`config.mk`:
```
export PLATFORM = asap7
export DESIGN_NAME = hazard_sched
export DESIGN_NICKNAME = d
export VERILOG_FILES = /design/src/rtl/hazard_sched.sv
export SDC_FILE = /design/constraint.sdc
export NUM_CORES = 1
export LEC_CHECK = 0
export ABC_CLOCK_PERIOD_IN_PS = 410
export BUFFER_PORTS_ARGS = -buffer_cell BUFx2_ASAP7_75t_R
export CAP_MARGIN = 25
export CELL_PAD_IN_SITES_DETAIL_PLACEMENT = 0
export CELL_PAD_IN_SITES_GLOBAL_PLACEMENT = 1
export CORE_UTILIZATION = 43
export CORNER = TC
export CTS_BUF_LIST = BUFx2_ASAP7_75t_R
export CTS_CLUSTER_DIAMETER = 5
export CTS_CLUSTER_SIZE = 20
export DETAILED_ROUTE_END_ITERATION = 6
export GPL_TIMING_DRIVEN = 1
export PLACE_DENSITY_LB_ADDON = 0.1
export REMOVE_ABC_BUFFERS = 1
export SLEW_MARGIN = 10
export SYNTH_ARGS = -nofsm -noshare
export SYNTH_HDL_FRONTEND = slang
export SYNTH_SLANG_ARGS = --single-unit
export TNS_END_PERCENT = 30
```
`constraint.sdc`:
```
# times in ps, capacitances in fF
create_clock -name clk -period 410 [get_ports clk]
set_input_delay 82 -clock clk [delete_from_list [all_inputs] [get_ports clk]]
set_output_delay 82 -clock clk [all_outputs]
set_load 2 [all_outputs]
```
`src/rtl/hazard_sched.sv`:
```
// rtl/hazard_sched.sv - stall/forward scheduler for the 5-stage MIPS pipeline
// Decodes the D-stage instruction and tracks A3/Tnew/rs/rt through E, M and W.
module hazard_sched #(
  parameter logic [4:0] RA_REG  = 5'd31,
  parameter logic [1:0] LW_TNEW = 2'd2
) (
  input  logic        clk,
  input  logic        reset,
  input  logic [31:0] ins_d,
  output logic        stall,
  output logic        flush_e,
  output logic [1:0]  fwd_rs_d,
  output logic [1:0]  fwd_rt_d,
  output logic [1:0]  fwd_rs_e,
  output logic [1:0]  fwd_rt_e,
  output logic        fwd_rt_m
);

  localparam logic [5:0] OP_SPECIAL = 6'h00;
  localparam logic [5:0] OP_JAL     = 6'h03;
  localparam logic [5:0] OP_BEQ     = 6'h04;
  localparam logic [5:0] OP_ORI     = 6'h0d;
  localparam logic [5:0] OP_LUI     = 6'h0f;
  localparam logic [5:0] OP_LW      = 6'h23;
  localparam logic [5:0] OP_SW      = 6'h2b;
  localparam logic [5:0] FN_SLL     = 6'h00;
  localparam logic [5:0] FN_JR      = 6'h08;
  localparam logic [5:0] FN_ADDU    = 6'h21;
  localparam logic [5:0] FN_SUBU    = 6'h23;

  logic [5:0] op, fn;
  logic [4:0] rs_f, rt_f, rd_f;

  assign op   = ins_d[31:26];
  assign rs_f = ins_d[25:21];
  assign rt_f = ins_d[20:16];
  assign rd_f = ins_d[15:11];
  assign fn   = ins_d[5:0];

  logic       use_rs, use_rt;
  logic [1:0] tuse_rs, tuse_rt, tnew_dec;
  logic [4:0] a3_dec;

  always_comb begin
    use_rs   = 1'b0;
    use_rt   = 1'b0;
    tuse_rs  = 2'd0;
    tuse_rt  = 2'd0;
    tnew_dec = 2'd0;
    a3_dec   = 5'd0;
    case (op)
      OP_SPECIAL: begin
        case (fn)
          FN_ADDU, FN_SUBU: begin
            use_rs = 1'b1; tuse_rs = 2'd1;
            use_rt = 1'b1; tuse_rt = 2'd1;
            tnew_dec = 2'd1; a3_dec = rd_f;
          end
          FN_SLL: begin
            use_rt = 1'b1; tuse_rt = 2'd1;
            tnew_dec = 2'd1; a3_dec = rd_f;
          end
          FN_JR: begin
            use_rs = 1'b1; tuse_rs = 2'd0;
          end
          default: ;
        endcase
      end
      OP_ORI: begin
        use_rs = 1'b1; tuse_rs = 2'd1;
        tnew_dec = 2'd1; a3_dec = rt_f;
      end
      OP_LUI: begin
        tnew_dec = 2'd1; a3_dec = rt_f;
      end
      OP_LW: begin
        use_rs = 1'b1; tuse_rs = 2'd1;
        tnew_dec = LW_TNEW; a3_dec = rt_f;
      end
      OP_SW: begin
        use_rs = 1'b1; tuse_rs = 2'd1;
        use_rt = 1'b1; tuse_rt = 2'd2;
      end
      OP_BEQ: begin
        use_rs = 1'b1; use_rt = 1'b1;
      end
      OP_JAL: begin
        tnew_dec = 2'd0; a3_dec = RA_REG;
      end
      default: ;
    endcase
  end

  logic [4:0] a3_e_q, a3_m_q, a3_w_q;
  logic [1:0] tnew_e_q, tnew_m_q, tnew_w_q;
  logic [4:0] rs_e_q, rs_m_q, rs_w_q;
  logic [4:0] rt_e_q, rt_m_q, rt_w_q;

  logic [4:0] a3_e_d, rs_e_d, rt_e_d;
  logic [1:0] tnew_e_d, tnew_m_d, tnew_w_d;

  logic hz_rs, hz_rt;

  assign hz_rs = use_rs && (rs_f != 5'd0) &&
                 (((a3_e_q == rs_f) && (tuse_rs < tnew_e_q)) ||
                  ((a3_m_q == rs_f) && (tuse_rs < tnew_m_q)));
  assign hz_rt = use_rt && (rt_f != 5'd0) &&
                 (((a3_e_q == rt_f) && (tuse_rt < tnew_e_q)) ||
                  ((a3_m_q == rt_f) && (tuse_rt < tnew_m_q)));

  assign stall   = hz_rs | hz_rt;
  assign flush_e = stall;

  // Unused operand fields are carried as $0 so they can never raise a select.
  assign a3_e_d   = stall ? 5'd0 : a3_dec;
  assign tnew_e_d = stall ? 2'd0 : tnew_dec;
  assign rs_e_d   = (stall || !use_rs) ? 5'd0 : rs_f;
  assign rt_e_d   = (stall || !use_rt) ? 5'd0 : rt_f;
  assign tnew_m_d = (tnew_e_q != 2'd0) ? tnew_e_q - 2'd1 : 2'd0;
  assign tnew_w_d = (tnew_m_q != 2'd0) ? tnew_m_q - 2'd1 : 2'd0;

  always_ff @(posedge clk or negedge reset) begin
    if (!reset) begin
      a3_e_q <= 5'd0; tnew_e_q <= 2'd0; rs_e_q <= 5'd0; rt_e_q <= 5'd0;
      a3_m_q <= 5'd0; tnew_m_q <= 2'd0; rs_m_q <= 5'd0; rt_m_q <= 5'd0;
      a3_w_q <= 5'd0; tnew_w_q <= 2'd0; rs_w_q <= 5'd0; rt_w_q <= 5'd0;
    end else begin
      a3_e_q <= a3_e_d; tnew_e_q <= tnew_e_d; rs_e_q <= rs_e_d; rt_e_q <= rt_e_d;
      a3_m_q <= a3_e_q; tnew_m_q <= tnew_m_d; rs_m_q <= rs_e_q; rt_m_q <= rt_e_q;
      a3_w_q <= a3_m_q; tnew_w_q <= tnew_w_d; rs_w_q <= rs_m_q; rt_w_q <= rt_m_q;
    end
  end

  // Nearest producer wins; a stage still computing its result is skipped.
  assign fwd_rs_d = (rs_f == 5'd0)                              ? 2'd0 :
                    ((a3_e_q == rs_f) && (tnew_e_q == 2'd0))    ? 2'd1 :
                    ((a3_m_q == rs_f) && (tnew_m_q == 2'd0))    ? 2'd2 :
                    (a3_w_q == rs_f)                            ? 2'd3 : 2'd0;
  assign fwd_rt_d = (rt_f == 5'd0)                              ? 2'd0 :
                    ((a3_e_q == rt_f) && (tnew_e_q == 2'd0))    ? 2'd1 :
                    ((a3_m_q == rt_f) && (tnew_m_q == 2'd0))    ? 2'd2 :
                    (a3_w_q == rt_f)                            ? 2'd3 : 2'd0;

  assign fwd_rs_e = (rs_e_q == 5'd0)                            ? 2'd0 :
                    ((a3_m_q == rs_e_q) && (tnew_m_q == 2'd0))  ? 2'd2 :
                    (a3_w_q == rs_e_q)                          ? 2'd3 : 2'd0;
  assign fwd_rt_e = (rt_e_q == 5'd0)                            ? 2'd0 :
                    ((a3_m_q == rt_e_q) && (tnew_m_q == 2'd0))  ? 2'd2 :
                    (a3_w_q == rt_e_q)                          ? 2'd3 : 2'd0;

  assign fwd_rt_m = (rt_m_q != 5'd0) && (rt_m_q == a3_w_q);

  logic unused_bits;
  assign unused_bits = ^{ins_d[10:6], tnew_w_q, rs_m_q, rs_w_q, rt_w_q};

endmodule

```
`asap7_excerpts/config.mk`:
```
# From asap7/config.mk (excerpt)
# A value set with ?= is a default, which the design's own settings replace.
export DONT_USE_CELLS          = *x1p*_ASAP7* *xp*_ASAP7*
export DONT_USE_CELLS          += SDF* ICG*
export PLACE_DENSITY ?= 0.60
export MIN_ROUTING_LAYER       ?= M2
export MIN_CLK_ROUTING_LAYER   ?= M4
export MAX_ROUTING_LAYER       ?= M7
```
`asap7_excerpts/tech.lef`:
```
# From asap7/lef/asap7_tech_1x_201209.lef (excerpt)
LAYER M1
  TYPE ROUTING ;
  DIRECTION VERTICAL ;
  PITCH 0.036 ;
  WIDTH 0.018 ;
END M1
LAYER M2
  TYPE ROUTING ;
  DIRECTION HORIZONTAL ;
  WIDTH 0.018 ;
  PITCH 0.045 0.036 ;
END M2
LAYER M3
  TYPE ROUTING ;
  DIRECTION VERTICAL ;
  PITCH 0.036 ;
  WIDTH 0.018 ;
END M3
LAYER M4
  TYPE ROUTING ;
  DIRECTION HORIZONTAL ;
  PITCH 0.048 ;
  WIDTH 0.024 ;
END M4
LAYER M5
  TYPE ROUTING ;
  DIRECTION VERTICAL ;
  PITCH 0.048 ;
  WIDTH 0.024 ;
END M5
LAYER M6
  TYPE ROUTING ;
  DIRECTION HORIZONTAL ;
  PITCH 0.064 ;
  WIDTH 0.032 ;
END M6
LAYER M7
  TYPE ROUTING ;
  DIRECTION VERTICAL ;
  PITCH 0.064 ;
  WIDTH 0.032 ;
  TYPE ROUTING ;
  DIRECTION VERTICAL ;
END M7
# From asap7/lef/asap7sc7p5t_28_R_1x_220121a.lef (excerpt)
SITE asap7sc7p5t
  CLASS CORE ;
  SIZE 0.054 BY 0.270 ;
END asap7sc7p5t
```
`asap7_excerpts/setRC.tcl`:
```
# From asap7/setRC.tcl (excerpt)
# kohm/um and fF/um, for estimates until the routed wires are extracted.
set_layer_rc -layer M2 -resistance 4.62311E-02 -capacitance 1.84542E-01
set_layer_rc -layer M3 -resistance 3.63251E-02 -capacitance 1.53955E-01
set_layer_rc -layer M4 -resistance 2.03083E-02 -capacitance 1.89434E-01
set_layer_rc -layer M5 -resistance 1.93005E-02 -capacitance 1.71593E-01
set_layer_rc -layer M6 -resistance 1.18619E-02 -capacitance 1.76146E-01
set_layer_rc -layer M7 -resistance 1.25311E-02 -capacitance 1.47030E-01
set_wire_rc -signal -resistance 3.23151E-02 -capacitance 1.73323E-01
set_wire_rc -clock -resistance 5.13971E-02 -capacitance 1.44549E-01
```
`asap7_excerpts/cells.lib`:
```
/* An excerpt, not the whole library; the values are those that the flow read. Cells: for some kinds
   of gate, the type with the most instances after synthesis of run 1. It also covers part of the
   worst setup path after synthesis of run 1. Delay tables are given for some arcs of that path. The
   other tables are samples, cut to their first index points. Units and nominal conditions, the same
   in each file, are given once. Other cells, attributes and tables are omitted. */
/* asap7/lib/NLDM/asap7sc7p5t_INVBUF_RVT_TT_nldm_220122.lib.gz */
library (asap7sc7p5t_INVBUF_RVT_TT_nldm_211120) {
  delay_model : table_lookup;
  capacitive_load_unit (1,ff);
  leakage_power_unit : "1pW";
  time_unit : "1ps";
  voltage_unit : "1V";
  nom_temperature : 25;
  nom_voltage : 0.7;
  operating_conditions (PVT_0P7V_25C) {
    process : 1;
    temperature : 25;
    voltage : 0.7;
  }
  lu_table_template (delay_template_7x7_x1) {
    variable_1 : input_net_transition;
    variable_2 : total_output_net_capacitance;
  }
  cell (BUFx6f_ASAP7_75t_R) {
    area : 0.1458;
    pin (Y) {
      direction : output;
      function : "A";
      max_capacitance : 184.32;
      timing () {
        related_pin : "A";
        timing_sense : positive_unate;
        timing_type : combinational;
        cell_fall (delay_template_7x7_x1) {
          index_1 ("5, 10, 20, 40, 80, 160, 320");
          index_2 ("2.88, 5.76, 11.52, 23.04, 46.08, 92.16, 184.32");
          values ( \
            "15.8558, 18.1043, 21.8641, 28.5753, 41.4033, 66.7055, 117.228", \
            "17.6858, 19.9362, 23.7036, 30.4251, 43.2495, 68.5685, 119.083", \
            "21.2604, 23.4789, 27.2467, 33.9522, 46.7578, 72.028, 122.543", \
            "27.2737, 29.6023, 33.501, 40.2615, 53.0502, 78.4474, 128.971", \
            "35.5785, 38.1133, 42.1747, 49.1103, 61.9839, 87.2891, 137.748", \
            "46.8189, 49.6562, 54.0969, 61.3466, 74.2953, 99.6163, 150.213", \
            "62.2754, 65.5446, 70.569, 78.3292, 91.6669, 116.761, 167" \
          );
        }
      }
    }
    pin (A) {
      direction : input;
      capacitance : 1.20287;
    }
  }
  cell (INVx1_ASAP7_75t_R) {
    area : 0.04374;
    leakage_power () {
      value : 51.1588;
    }
    pin (Y) {
      direction : output;
      function : "!A";
      max_capacitance : 46.08;
    }
    pin (A) {
      direction : input;
      capacitance : 0.619928;
    }
  }
}
/* asap7/lib/NLDM/asap7sc7p5t_OA_RVT_TT_nldm_211120.lib.gz */
library (asap7sc7p5t_OA_RVT_TT_nldm_211120) {
  cell (OA21x2_ASAP7_75t_R) {
    area : 0.10206;
    leakage_power () {
      value : 177.822;
    }
    pin (Y) {
      direction : output;
      function : "(A1 * B) + (A2 * B)";
      max_capacitance : 92.16;
    }
    pin (A1) {
      direction : input;
      capacitance : 0.554684;
    }
    pin (A2) {
      direction : input;
      capacitance : 0.584891;
    }
    pin (B) {
      direction : input;
      capacitance : 0.572654;
    }
  }
}
/* asap7/lib/NLDM/asap7sc7p5t_SEQ_RVT_TT_nldm_220123.lib */
library (asap7sc7p5t_SEQ_RVT_TT_nldm_220123) {
  power_lut_template (passive_power_template_7x1) {
    variable_1 : input_transition_time;
  }
  cell (DFFASRHQNx1_ASAP7_75t_R) {
    area : 0.37908;
    leakage_power () {
      value : 288.555;
    }
    pin (QN) {
      direction : output;
      function : "IQN";
      max_capacitance : 46.08;
    }
    pin (CLK) {
      direction : input;
      capacitance : 0.462899;
      internal_power () {
        when : "(!D * !RESETN * !SETN * !QN)";
        rise_power (passive_power_template_7x1) {
          index_1 ("5, 10");
          values ( \
            "0.267014, 0.264108" \
          );
        }
      }
    }
    pin (D) {
      direction : input;
      capacitance : 0.561679;
    }
    pin (RESETN) {
      direction : input;
      capacitance : 0.73979;
    }
    pin (SETN) {
      direction : input;
      capacitance : 1.07945;
    }
    ff (IQN,IQNN) {
      clear : "!SETN";
      clocked_on : "CLK";
      next_state : "!D";
      preset : "!RESETN";
    }
  }
}
/* asap7/lib/NLDM/asap7sc7p5t_SIMPLE_RVT_TT_nldm_211120.lib.gz */
library (asap7sc7p5t_SIMPLE_RVT_TT_nldm_211120) {
  lu_table_template (delay_template_7x7_x1) {
    variable_1 : input_net_transition;
    variable_2 : total_output_net_capacitance;
  }
  cell (AND5x1_ASAP7_75t_R) {
    area : 0.11664;
    pin (Y) {
      direction : output;
      function : "(A * B * C * D * E)";
      max_capacitance : 368.64;
      timing () {
        related_pin : "D";
        timing_sense : positive_unate;
        timing_type : combinational;
        cell_rise (delay_template_7x7_x1) {
          index_1 ("5, 10, 20, 40, 80, 160, 320");
          index_2 ("5.76, 11.52, 23.04, 46.08, 92.16, 184.32, 368.64");
          values ( \
            "60.1439, 83.6733, 129.345, 220.196, 401.77, 764.843, 1490.64", \
            "61.2407, 84.7712, 130.431, 221.31, 402.872, 765.945, 1491.74", \
            "63.0427, 86.5839, 132.24, 223.112, 404.687, 767.761, 1493.56", \
            "66.12, 89.6583, 135.326, 226.178, 407.766, 770.841, 1496.64", \
            "71.088, 94.7693, 140.462, 231.333, 412.904, 775.839, 1501.78", \
            "78.4799, 102.29, 148.416, 239.296, 420.842, 783.883, 1509.74", \
            "88.631, 112.76, 159.073, 249.875, 431.57, 794.397, 1520.23" \
          );
        }
      }
    }
    pin (A) {
      direction : input;
      capacitance : 0.515454;
    }
    pin (B) {
      direction : input;
      capacitance : 0.467662;
    }
    pin (C) {
      direction : input;
      capacitance : 0.466734;
    }
    pin (D) {
      direction : input;
      capacitance : 0.468173;
    }
    pin (E) {
      direction : input;
      capacitance : 0.505024;
    }
  }
  cell (XOR2x2_ASAP7_75t_R) {
    area : 0.16038;
    leakage_power () {
      value : 239.295;
    }
    pin (Y) {
      direction : output;
      function : "(A * !B) + (!A * B)";
      max_capacitance : 92.16;
    }
    pin (A) {
      direction : input;
      capacitance : 0.920837;
    }
    pin (B) {
      direction : input;
      capacitance : 0.972031;
    }
  }
}
```
After elaboration in Yosys (flattened, before gate mapping)
Cells that the tools add are included.

Bits in registers: 34. Word-level logic and storage cells: 105. Output and inout port bits: 11. Bits of input ports: 34.

Reductions and logical operators: 41. Bitwise gates (word level): 1. Muxes and demuxes: 30. $lt $le $gt $ge: 4. Equal/unequal tests: 20. Add/sub/neg operators: 1.

Operators by type and width (number): $eq 5x5->1 (11); $mux 2 (16); $eq 6x6->1 const B (4); $logic_not 5->1 (4); $mux 5 (4); $eq 6x4->1 const B (3); $logic_and 1x1->1 (15); $pmux 5 s3 (1); $reduce_bool 5->1 (3); $logic_not 6->1 (2); $reduce_or 3->1 (4); $lt 2x2->1 (4); $eq 6x2->1 const B (1); $eq 6x3->1 const B (1); $pmux 1 s2 (3); $pmux 2 s3 (1); $reduce_or 2->1 (3); $logic_not 2->1 (2); $logic_or 1x1->1 (4); $mux 1 (4); $pmux 2 s2 (1); $reduce_or 4->1 (1); $logic_not 1->1 (2); $reduce_bool 2->1 (1); 2 further kinds (2).

Longest topological paths before layout
Gate-level depths: netlist of run 1.

Depth after elaboration: 11. Depth in mapped cells: 9. Depth with buffers taken out: 6.

Least setup slack after synthesis of run 1
Ideal clock, no wire load.

Kind: in2out. Start point: in ins_d[20]. End point: out stall. Data arrival time: 337.3 ps. Cell stages on the path: 9. Data required time: 328.0 ps. Path slack: -9.3 ps. Path buffers: 3. Path through: BUFx2 -> XOR2x2 -> AND5x1 -> OA21x2 -> AO32x1 -> AOI22x1 -> BUFx6f -> INVx1 -> BUFx2.

Cells in the longest elaborated chain, start to end: 5. Elaborated cells between the ends (all ways): 9. Those cells by class: 2 x eq/ne; 1 x bitwise; 6 x reduce/logical.

Ends and longest elaborated chain: start: declaration (line 9) `input logic [31:0] ins_d,`; $eq 5x5->1 (on tied branches) (line 108, 109); $logic_and 1x1->1 (on tied branches) (line 108, 109); $logic_or 1x1->1 (line 108) `(((a3_e_q == rt_f) && (tuse_rt < tnew_e_q)) ||`; $logic_and 1x1->1 (*) (line 107) `assign hz_rt = use_rt && (rt_f != 5'd0) &&`; $or 1x1->1 (*) (line 111) `assign stall = hz_rs | hz_rt;`; end: declaration (line 10) `output logic stall,`.

Every way passes the cells marked *; elsewhere a longest branch is shown, timed or not.

Worst setup path after layout of run 1
Start point: reg a3_e_q[3]. End point: out flush_e.

Cells in the longest elaborated chain, start to end: 5. Elaborated cells between the ends (all ways): 9. Those cells by class: 2 x eq/ne; 1 x bitwise; 6 x reduce/logical.

Ends and longest elaborated chain: start: declaration (line 94) `logic [4:0] a3_e_q, a3_m_q, a3_w_q;`; start signal: assignment (line 124) `a3_e_q <= 5'd0; tnew_e_q <= 2'd0; rs_e_q <= 5'd0; rt_e_q <= 5'd0;`; start signal: assignment (line 128) `a3_e_q <= a3_e_d; tnew_e_q <= tnew_e_d; rs_e_q <= rs_e_d; rt_e_q <= rt_e_d;`; $eq 5x5->1 (on tied branches) (line 105, 108); $logic_and 1x1->1 (on tied branches) (line 105, 108); $logic_or 1x1->1 (on tied branches) (line 105, 108); $logic_and 1x1->1 (on tied branches) (line 104, 107); $or 1x1->1 (*) (line 111); end: declaration (line 11) `output logic flush_e,`.

Marked as above.

Use of the excerpt's cells after synthesis of run 1
Instances and area: XOR2x2 (number 36, area 5.774 um2); DFFASRHQNx1 (number 34, area 12.889 um2); INVx1 (number 32, area 1.400 um2); OA21x2 (number 12, area 1.225 um2); AND5x1 (number 9, area 1.050 um2); BUFx6f (number 1, area 0.146 um2); types not in the excerpt (32) (number 112, area 12.583 um2); all cells (number 236, area 35.065 um2).

Cell delays on the worst setup path before layout of run 1
Ideal clock, no wire load.

Kind: in2out. Arrival at the input port: 82.0 ps.

Arc by arc: BUFx2 (arc A -> Y, transitions fall -> fall, input slew 0.0 ps, fanout 8, load capacitance 5.79 fF, cell delay 25.1 ps); XOR2x2 (arc A -> Y, transitions fall -> rise, input slew 23.7 ps, fanout 1, load capacitance 0.47 fF, cell delay 35.5 ps); AND5x1 (arc D -> Y, transitions rise -> rise, input slew 9.3 ps, fanout 3, load capacitance 2.52 fF, cell delay 47.9 ps); OA21x2 (arc B -> Y, transitions rise -> rise, input slew 31.9 ps, fanout 1, load capacitance 0.40 fF, cell delay 25.0 ps); AO32x1 (arc B2 -> Y, transitions rise -> rise, input slew 8.3 ps, fanout 1, load capacitance 1.07 fF, cell delay 25.4 ps); AOI22x1 (arc A1 -> Y, transitions rise -> fall, input slew 16.7 ps, fanout 9, load capacitance 5.52 fF, cell delay 24.8 ps); BUFx6f (arc A -> Y, transitions fall -> fall, input slew 42.5 ps, fanout 10, load capacitance 5.62 fF, cell delay 30.0 ps); INVx1 (arc A -> Y, transitions fall -> rise, input slew 12.3 ps, fanout 2, load capacitance 2.53 fF, cell delay 16.8 ps); BUFx2 (arc A -> Y, transitions rise -> rise, input slew 25.1 ps, fanout 1, load capacitance 2.00 fF, cell delay 24.9 ps).

Data arrival time: 337.3 ps. Data required time: 328.0 ps. Path slack: -9.3 ps.

==> results.toml, run 1 <==
[status]
status = "completed"

[drt]
routed_via_density = 6.17
ant_nets = 0
wire_per_inst_um = 1.77
drt-total-wl_um = 699
first_pass_iters = 3
drtIter0Drc = 48
drcViolationCount = 0
num_vias = 2442

[job]
maxCapViolations = 0

[synth]
yosysWarnings = 1
syn_inst = 236
syn-cell-area_um2 = 35.1
synth_cell_types = 38
synth_flop_cell = "DFFASRHQNx1"
ys_seq_area_frac = 0.368
synth-seq-cells = 34
async_reset_ff_frac = 1.00
avgSynthCellArea_um2 = 0.149

[placed_design]
post-place-ws_ps = -2.49
dp.cells = 382
port_buffers = 39
gp_congestion = 0.542
hpwl_um = 564

[hold_path]
min_path_type = "primary input to asynchronous set/reset pin"

[floorplan]
pin_count = 45
dieArea_um2 = 122
start_util = 0.439
rows = 33
core-area_um2 = 79.9
die_h_um = 11.0
die_x_um = 11.0

[clocking]
cts_hold_buf = 0
clkLatencyLatePin_ps = 53
root_buffer = "BUFx2"
numClockSinks = 34
cts_made_buffers = 5
clk_pin_slew_worst_paths_ps = 35
cts_buffer_depth = 2
tritoncts = "done"
htree_num_levels = 2

[worst_setup_path]
crit_type = "flop to output port"
cpLargestDelayFamily = "compound AO/OA/AOI/OAI gates"
ff2ff_path_depth = 8
slowest_stage = "DFFASRHQNx1"
path_cells = "XOR2x2 -> OA211x2 -> AND4x1 -> AO33x2 -> AOI22x1 -> INVx1 -> BUFx2"
critPathBufInv = 2
crit_required_ps = 328
r2r_end = "rs_e_q[3]"
critical-path-max-stage-delay_ps = 76
worstPathArrival_ps = 319
r2r_setup_slack_ps = 77
reg2reg_from = "a3_e_q[3]"
crit_path_start_kind = "flop"
crit_path_end_kind = "output port"
crit_fanout = 3

[timing]
fmax_mhz = 2490
hold_violations = 0
finalSetupViolCount = 0
finalCritPeriodShare = 0.979
setup_slack_ps = 8.74
slew_headroom = 0.496
slew_violations = 0
fin_crit_ps = 401
tightest_slew_ps = 161
rsz0062_at_grt = "false"
skew_ps = 5.26

[power_and_ir_drop]
power_mw = 0.156
p_leak_nw = 34.1
powerDensity_nw_per_um2 = 3600
ir_worst_vdd_mv = 1.32

[global_route]
grt_max_degree = 35
grt.total_usage = 0.0727
grt_pass1_wl_um = 1120
grt_overflow = 0
grt_pass1_vias = 2348

[finish]
num_antenna_cells = 0
area_growth_pct = 23.9
finalNonFillerCells = 396
num-fill-cells = 450
nets = 363
final_util = 0.544
drive_above_1_share = 0.482
cells in the mapped netlist (4+ instances only):
master | count | area share
XOR2x2 | 36 | 0.16
DFFASRHQNx1 | 34 | 0.37
INVx1 | 32 | 0.040
OA21x2 | 12 | 0.035
XNOR2x2 | 11 | 0.050
AND2x2 | 9 | 0.022
AND3x1 | 9 | 0.022
AND5x1 | 9 | 0.030
OR2x2 | 9 | 0.022
NOR2x1 | 7 | 0.017
AO22x1 | 6 | 0.022
NAND2x1 | 6 | 0.015
OR3x1 | 6 | 0.015
AND4x1 | 5 | 0.015
BUFx2 | 5 | 0.010
OR5x1 | 5 | 0.017
OR4x1 | 4 | 0.012
final cells by class:
cell class | instances | area [um2] | share of cell area
multi-input combinational | 163 | 20.6 | 0.474
sequential | 34 | 12.9 | 0.297
timing repair buffer | 59 | 4.59 | 0.106
tap | 66 | 1.92 | 0.0443
tie | 34 | 1.49 | 0.0342
inverter | 32 | 1.40 | 0.0322
clock buffer | 5 | 0.365 | 0.00839
clock inverter | 3 | 0.204 | 0.00470
worst max-delay path by stage:
stage	from	endpoint	slack, ps	cells past startpoint
6_report	a3_e_q[3]	flush_e	9	7
5_1_grt	a3_e_q[3]	fwd_rs_d[1]	0.007	7
4_1_cts	a3_m_q[1]	flush_e	0.1	7
3_5_place_dp	ins_d[31]	flush_e	-2	8
3_3_place_gp	ins_d[31]	stall	-0.8	8
2_1_floorplan	ins_d[30]	flush_e	8	6
per-stage QoR:
step	area, um2	hold WS [ps]	setup TNS (ps)
final	43.4	47.6	0
after floorplan	36.0	60.8	0
after detailed placement	42.0	66.7	-4.90
after global routing	43.4	46.2	0
after global placement	42.0	65.8	-1.67
after CTS	42.9	48.9	0
layer usage:
metal / wire, um / share of wire / GRT usage / vias to the layer above
M7: 0 / 0 / 0 / -
M1: - / - / - / 974
M3: 365 / 0.52 / 0.158 / 103
M2: 262 / 0.37 / 0.148 / 1337
M4: 48 / 0.069 / 0.0233 / 28
M5: 22 / 0.031 / 0.0222 / 0
M6: 0 / 0 / 0 / 0
repair_timing:
item	4_1_cts	5_1_grt
setup buffers	4	2
pin swaps	1	4
gates resized for setup	0	2
cloned	0	0
setup endpoints to repair	2	4
where the power goes:
group / switching (mW) / internal, mW / leakage, nW
Clock: 0.0356 / 0.0149 / 0.546
Combinational: 0.0213 / 0.0250 / 28.7
Sequential: 0.00258 / 0.0569 / 4.84
Total: 0.0595 / 0.0967 / 34.1
cell usage in the layout, fill, tap and decap left out, types with 6 or more instances in the layout:
master       instances
OR2x2                9
INVx1               32
DFFASRHQNx1         34
OA21x2              12
NOR2x1               7
NAND2x1              6
AND3x1               9
BUFx3               20
BUFx2               44
XOR2x2              36
AO22x1               6
OR3x1                6
AND2x2               9
TIEHIx1             34
AND5x1               7
XNOR2x2             11
logic make-up after synthesis:
| kind of cell | Yosys count | synth area share |
|---|---|---|
| simple gates | 74 | 0.205 |
| xor+xnor | 47 | 0.215 |
| compound gates | 41 | 0.153 |
| buf+inv | 38 | 0.0545 |
| flops | 34 | 0.368 |
| fa+ha+maj | 1 | 0.00374 |
| other cells | 1 | 0.00125 |
worst reg2reg max path: cells and delay by family, from the launching register on:
| family | cells | stage delay, ps |
|---|---|---|
| buffers and inverters | 2 | 58 |
| AOI/OAI and AO/OA | 3 | 98 |
| xor gates and xnor gates | 1 | 33 |
| DFF | 1 | 76 |
| and+or+nand+nor | 2 | 51 |
flip-flops by register name, indices dropped and copies added (netlist names):
register	flops
tnew_m_q	2
a3_w_q	5
rt_m_q	5
tnew_e_q	2
a3_m_q	5
rt_e_q	5
a3_e_q	5
rs_e_q	5
Power figures use the tool's default switching activity.
==> run 2: changes to the inputs <==
ABC_CLOCK_PERIOD_IN_PS = 470   (was 410)
CORE_UTILIZATION = 50   (was 43)
REMOVE_ABC_BUFFERS = default   (was 1)
clock period = 470 ps   (was 410 ps; I/O delays follow)
==> run 2 against run 1 <==
  * Combinational power fell by 20%
  * Final area is 5.0% lower
  * Cell count is 6.3% lower
  * Die area shrank 12%
  * Critical endpoint is now stall
  * First-iteration DRC count down 27%
  * Setup slack better by 23 ps
  * Via count decreased by 3.2%
  * Total power fell by 15%
==> results.toml, run 2 (synthesized netlist as in run 1, its figures left out) <==
[timing]
hold_violations = 0
rsz0062_at_grt = "false"
finalSetupTns_ps = 0
tightest_slew_ps = 151
finalCritPeriodShare = 0.933
slew_headroom = 0.528
fin_crit_ps = 438
slew_violations = 0
finalSetupViolCount = 0
skew_ps = 4.61
fmax_mhz = 2280

[worst_setup_path]
crit_required_ps = 376
worstPathArrival_ps = 344
crit_fanout = 5
crit_type = "flop to output port"
crit_path_end_kind = "output port"
crit_path_start_kind = "flop"

[finish]
layout_common_cells = "BUFx2, XOR2x2, DFFASRHQNx1, TIEHIx1, INVx1"
final_util = 0.613
nets = 344
num_antenna_cells = 0
drive_above_1_share = 0.444
final_common_cell = "BUFx2"
area_growth_pct = 17.7

[clocking]
clk_pin_slew_worst_paths_ps = 33
cts_setup_buffers = 0
tritoncts = "done"
cts_made_buffers = 5
cts_hold_buf = 0
numClockSinks = 34
clkLatencyLatePin_ps = 52
htree_num_levels = 2
cts-resized-gates = 0
root_buffer = "BUFx2"
cts_buffer_depth = 2

[hold_path]
min_path_type = "flop to flop"

[drt]
num_vias = 2363
ant_nets = 0
routed_via_density = 6.37
drtIter0Drc = 35
drt-total-wl_um = 650
first_pass_iters = 2
wire_per_inst_um = 1.75
drcViolationCount = 0

[floorplan]
rows = 30
die_h_um = 10.4
pin_count = 45
die_x_um = 10.4
core-area_um2 = 67.4
start_util = 0.521
dieArea_um2 = 108

[placed_design]
gp_congestion = 0.509
port_buffers = 39
hpwl_um = 517

[power_and_ir_drop]
ir_worst_vdd_mv = 0.823
p_leak_nw = 31.0
power_mw = 0.134
powerDensity_nw_per_um2 = 3240

[global_route]
grt_pass1_vias = 2308
grt.total_usage = 0.0778
grt_overflow = 0
grt_max_degree = 35
grt_pass1_wl_um = 1070

[job]
maxCapViolations = 0

[status]
status = "completed"
run 2: cell count changes in the layout (fill, tap and decap cells not counted):
| cell | previous run | this run |
|---|---|---|
| INVx4 | 1 | 0 |
| BUFx2 | 44 | 46 |
| AND5x1 | 7 | 9 |
| INVx2 | 2 | 0 |
| BUFx3 | 20 | 1 |
| INVx3 | 0 | 1 |
| AND5x2 | 2 | 0 |
run 2: where the power goes:
group | total, mW | switching, mW | internal (mW)
sequential | 0.0524 | 0.00269 | 0.0497
clock | 0.0443 | 0.0284 | 0.0159
combinational | 0.0369 | 0.0172 | 0.0196
total | 0.134 | 0.0484 | 0.0852
run 2: path summary, 6_finish.rpt:
check,start,to,slack [ps],cells after the start
min in group asynchronous,reset,a3_e_q[3],60,1
worst max register to register,a3_m_q[4],rs_e_q[0],151,7
max in group asynchronous,reset,rs_e_q[0],371,1
worst max-delay path,a3_m_q[4],stall,32,7
worst min-delay path,rt_e_q[1],rt_m_q[1],60,1
worst min register to register,rt_e_q[1],rt_m_q[1],60,1
run 2: layout make-up:
type | count | area [um2]
clock buffer | 7 | 0.510
timing repair buffer | 40 | 2.93
inverter | 32 | 1.40
sequential | 34 | 12.9
clock inverter | 1 | 0.0729
multi-input combinational | 163 | 20.2
tie | 34 | 1.49
tap | 60 | 1.75
fill | 400 | 26.1
run 2: routing by layer:
metal / wire length (um) / GRT usage / vias to the layer above / part of all wire
M1: - / - / 936 / -
M2: 247 / 0.159 / 1319 / 0.38
M3: 336 / 0.165 / 90 / 0.52
M4: 45 / 0.0283 / 18 / 0.069
M5: 21 / 0.0251 / 0 / 0.032
M6: 0 / 0 / 0 / 0
M7: 0 / 0 / - / 0
run 2: worst max-delay path, stage by stage, from the launching register on:
cell	delay (ps)
DFFASRHQNx1	88
XOR2x2	45
AND5x1	51
OA21x2	27
AO32x1	26
AOI22x1	14
INVx1	16
BUFx2	24
run 2: stage by stage:
stage / instance area [um2] / worst slack (ps) / cells / hold WS, ps
2_1_floorplan: 36.5 / 26.7 / 269 / 61.4
3_3_place_gp: 40.7 / 45.3 / 363 / 64.9
3_5_place_dp: 40.7 / 45.0 / 363 / 65.7
4_1_cts: 41.3 / 28.5 / 371 / 61.1
5_1_grt: 41.3 / 18.6 / 371 / 60.5
6_report: 41.3 / 31.6 / 371 / 59.8
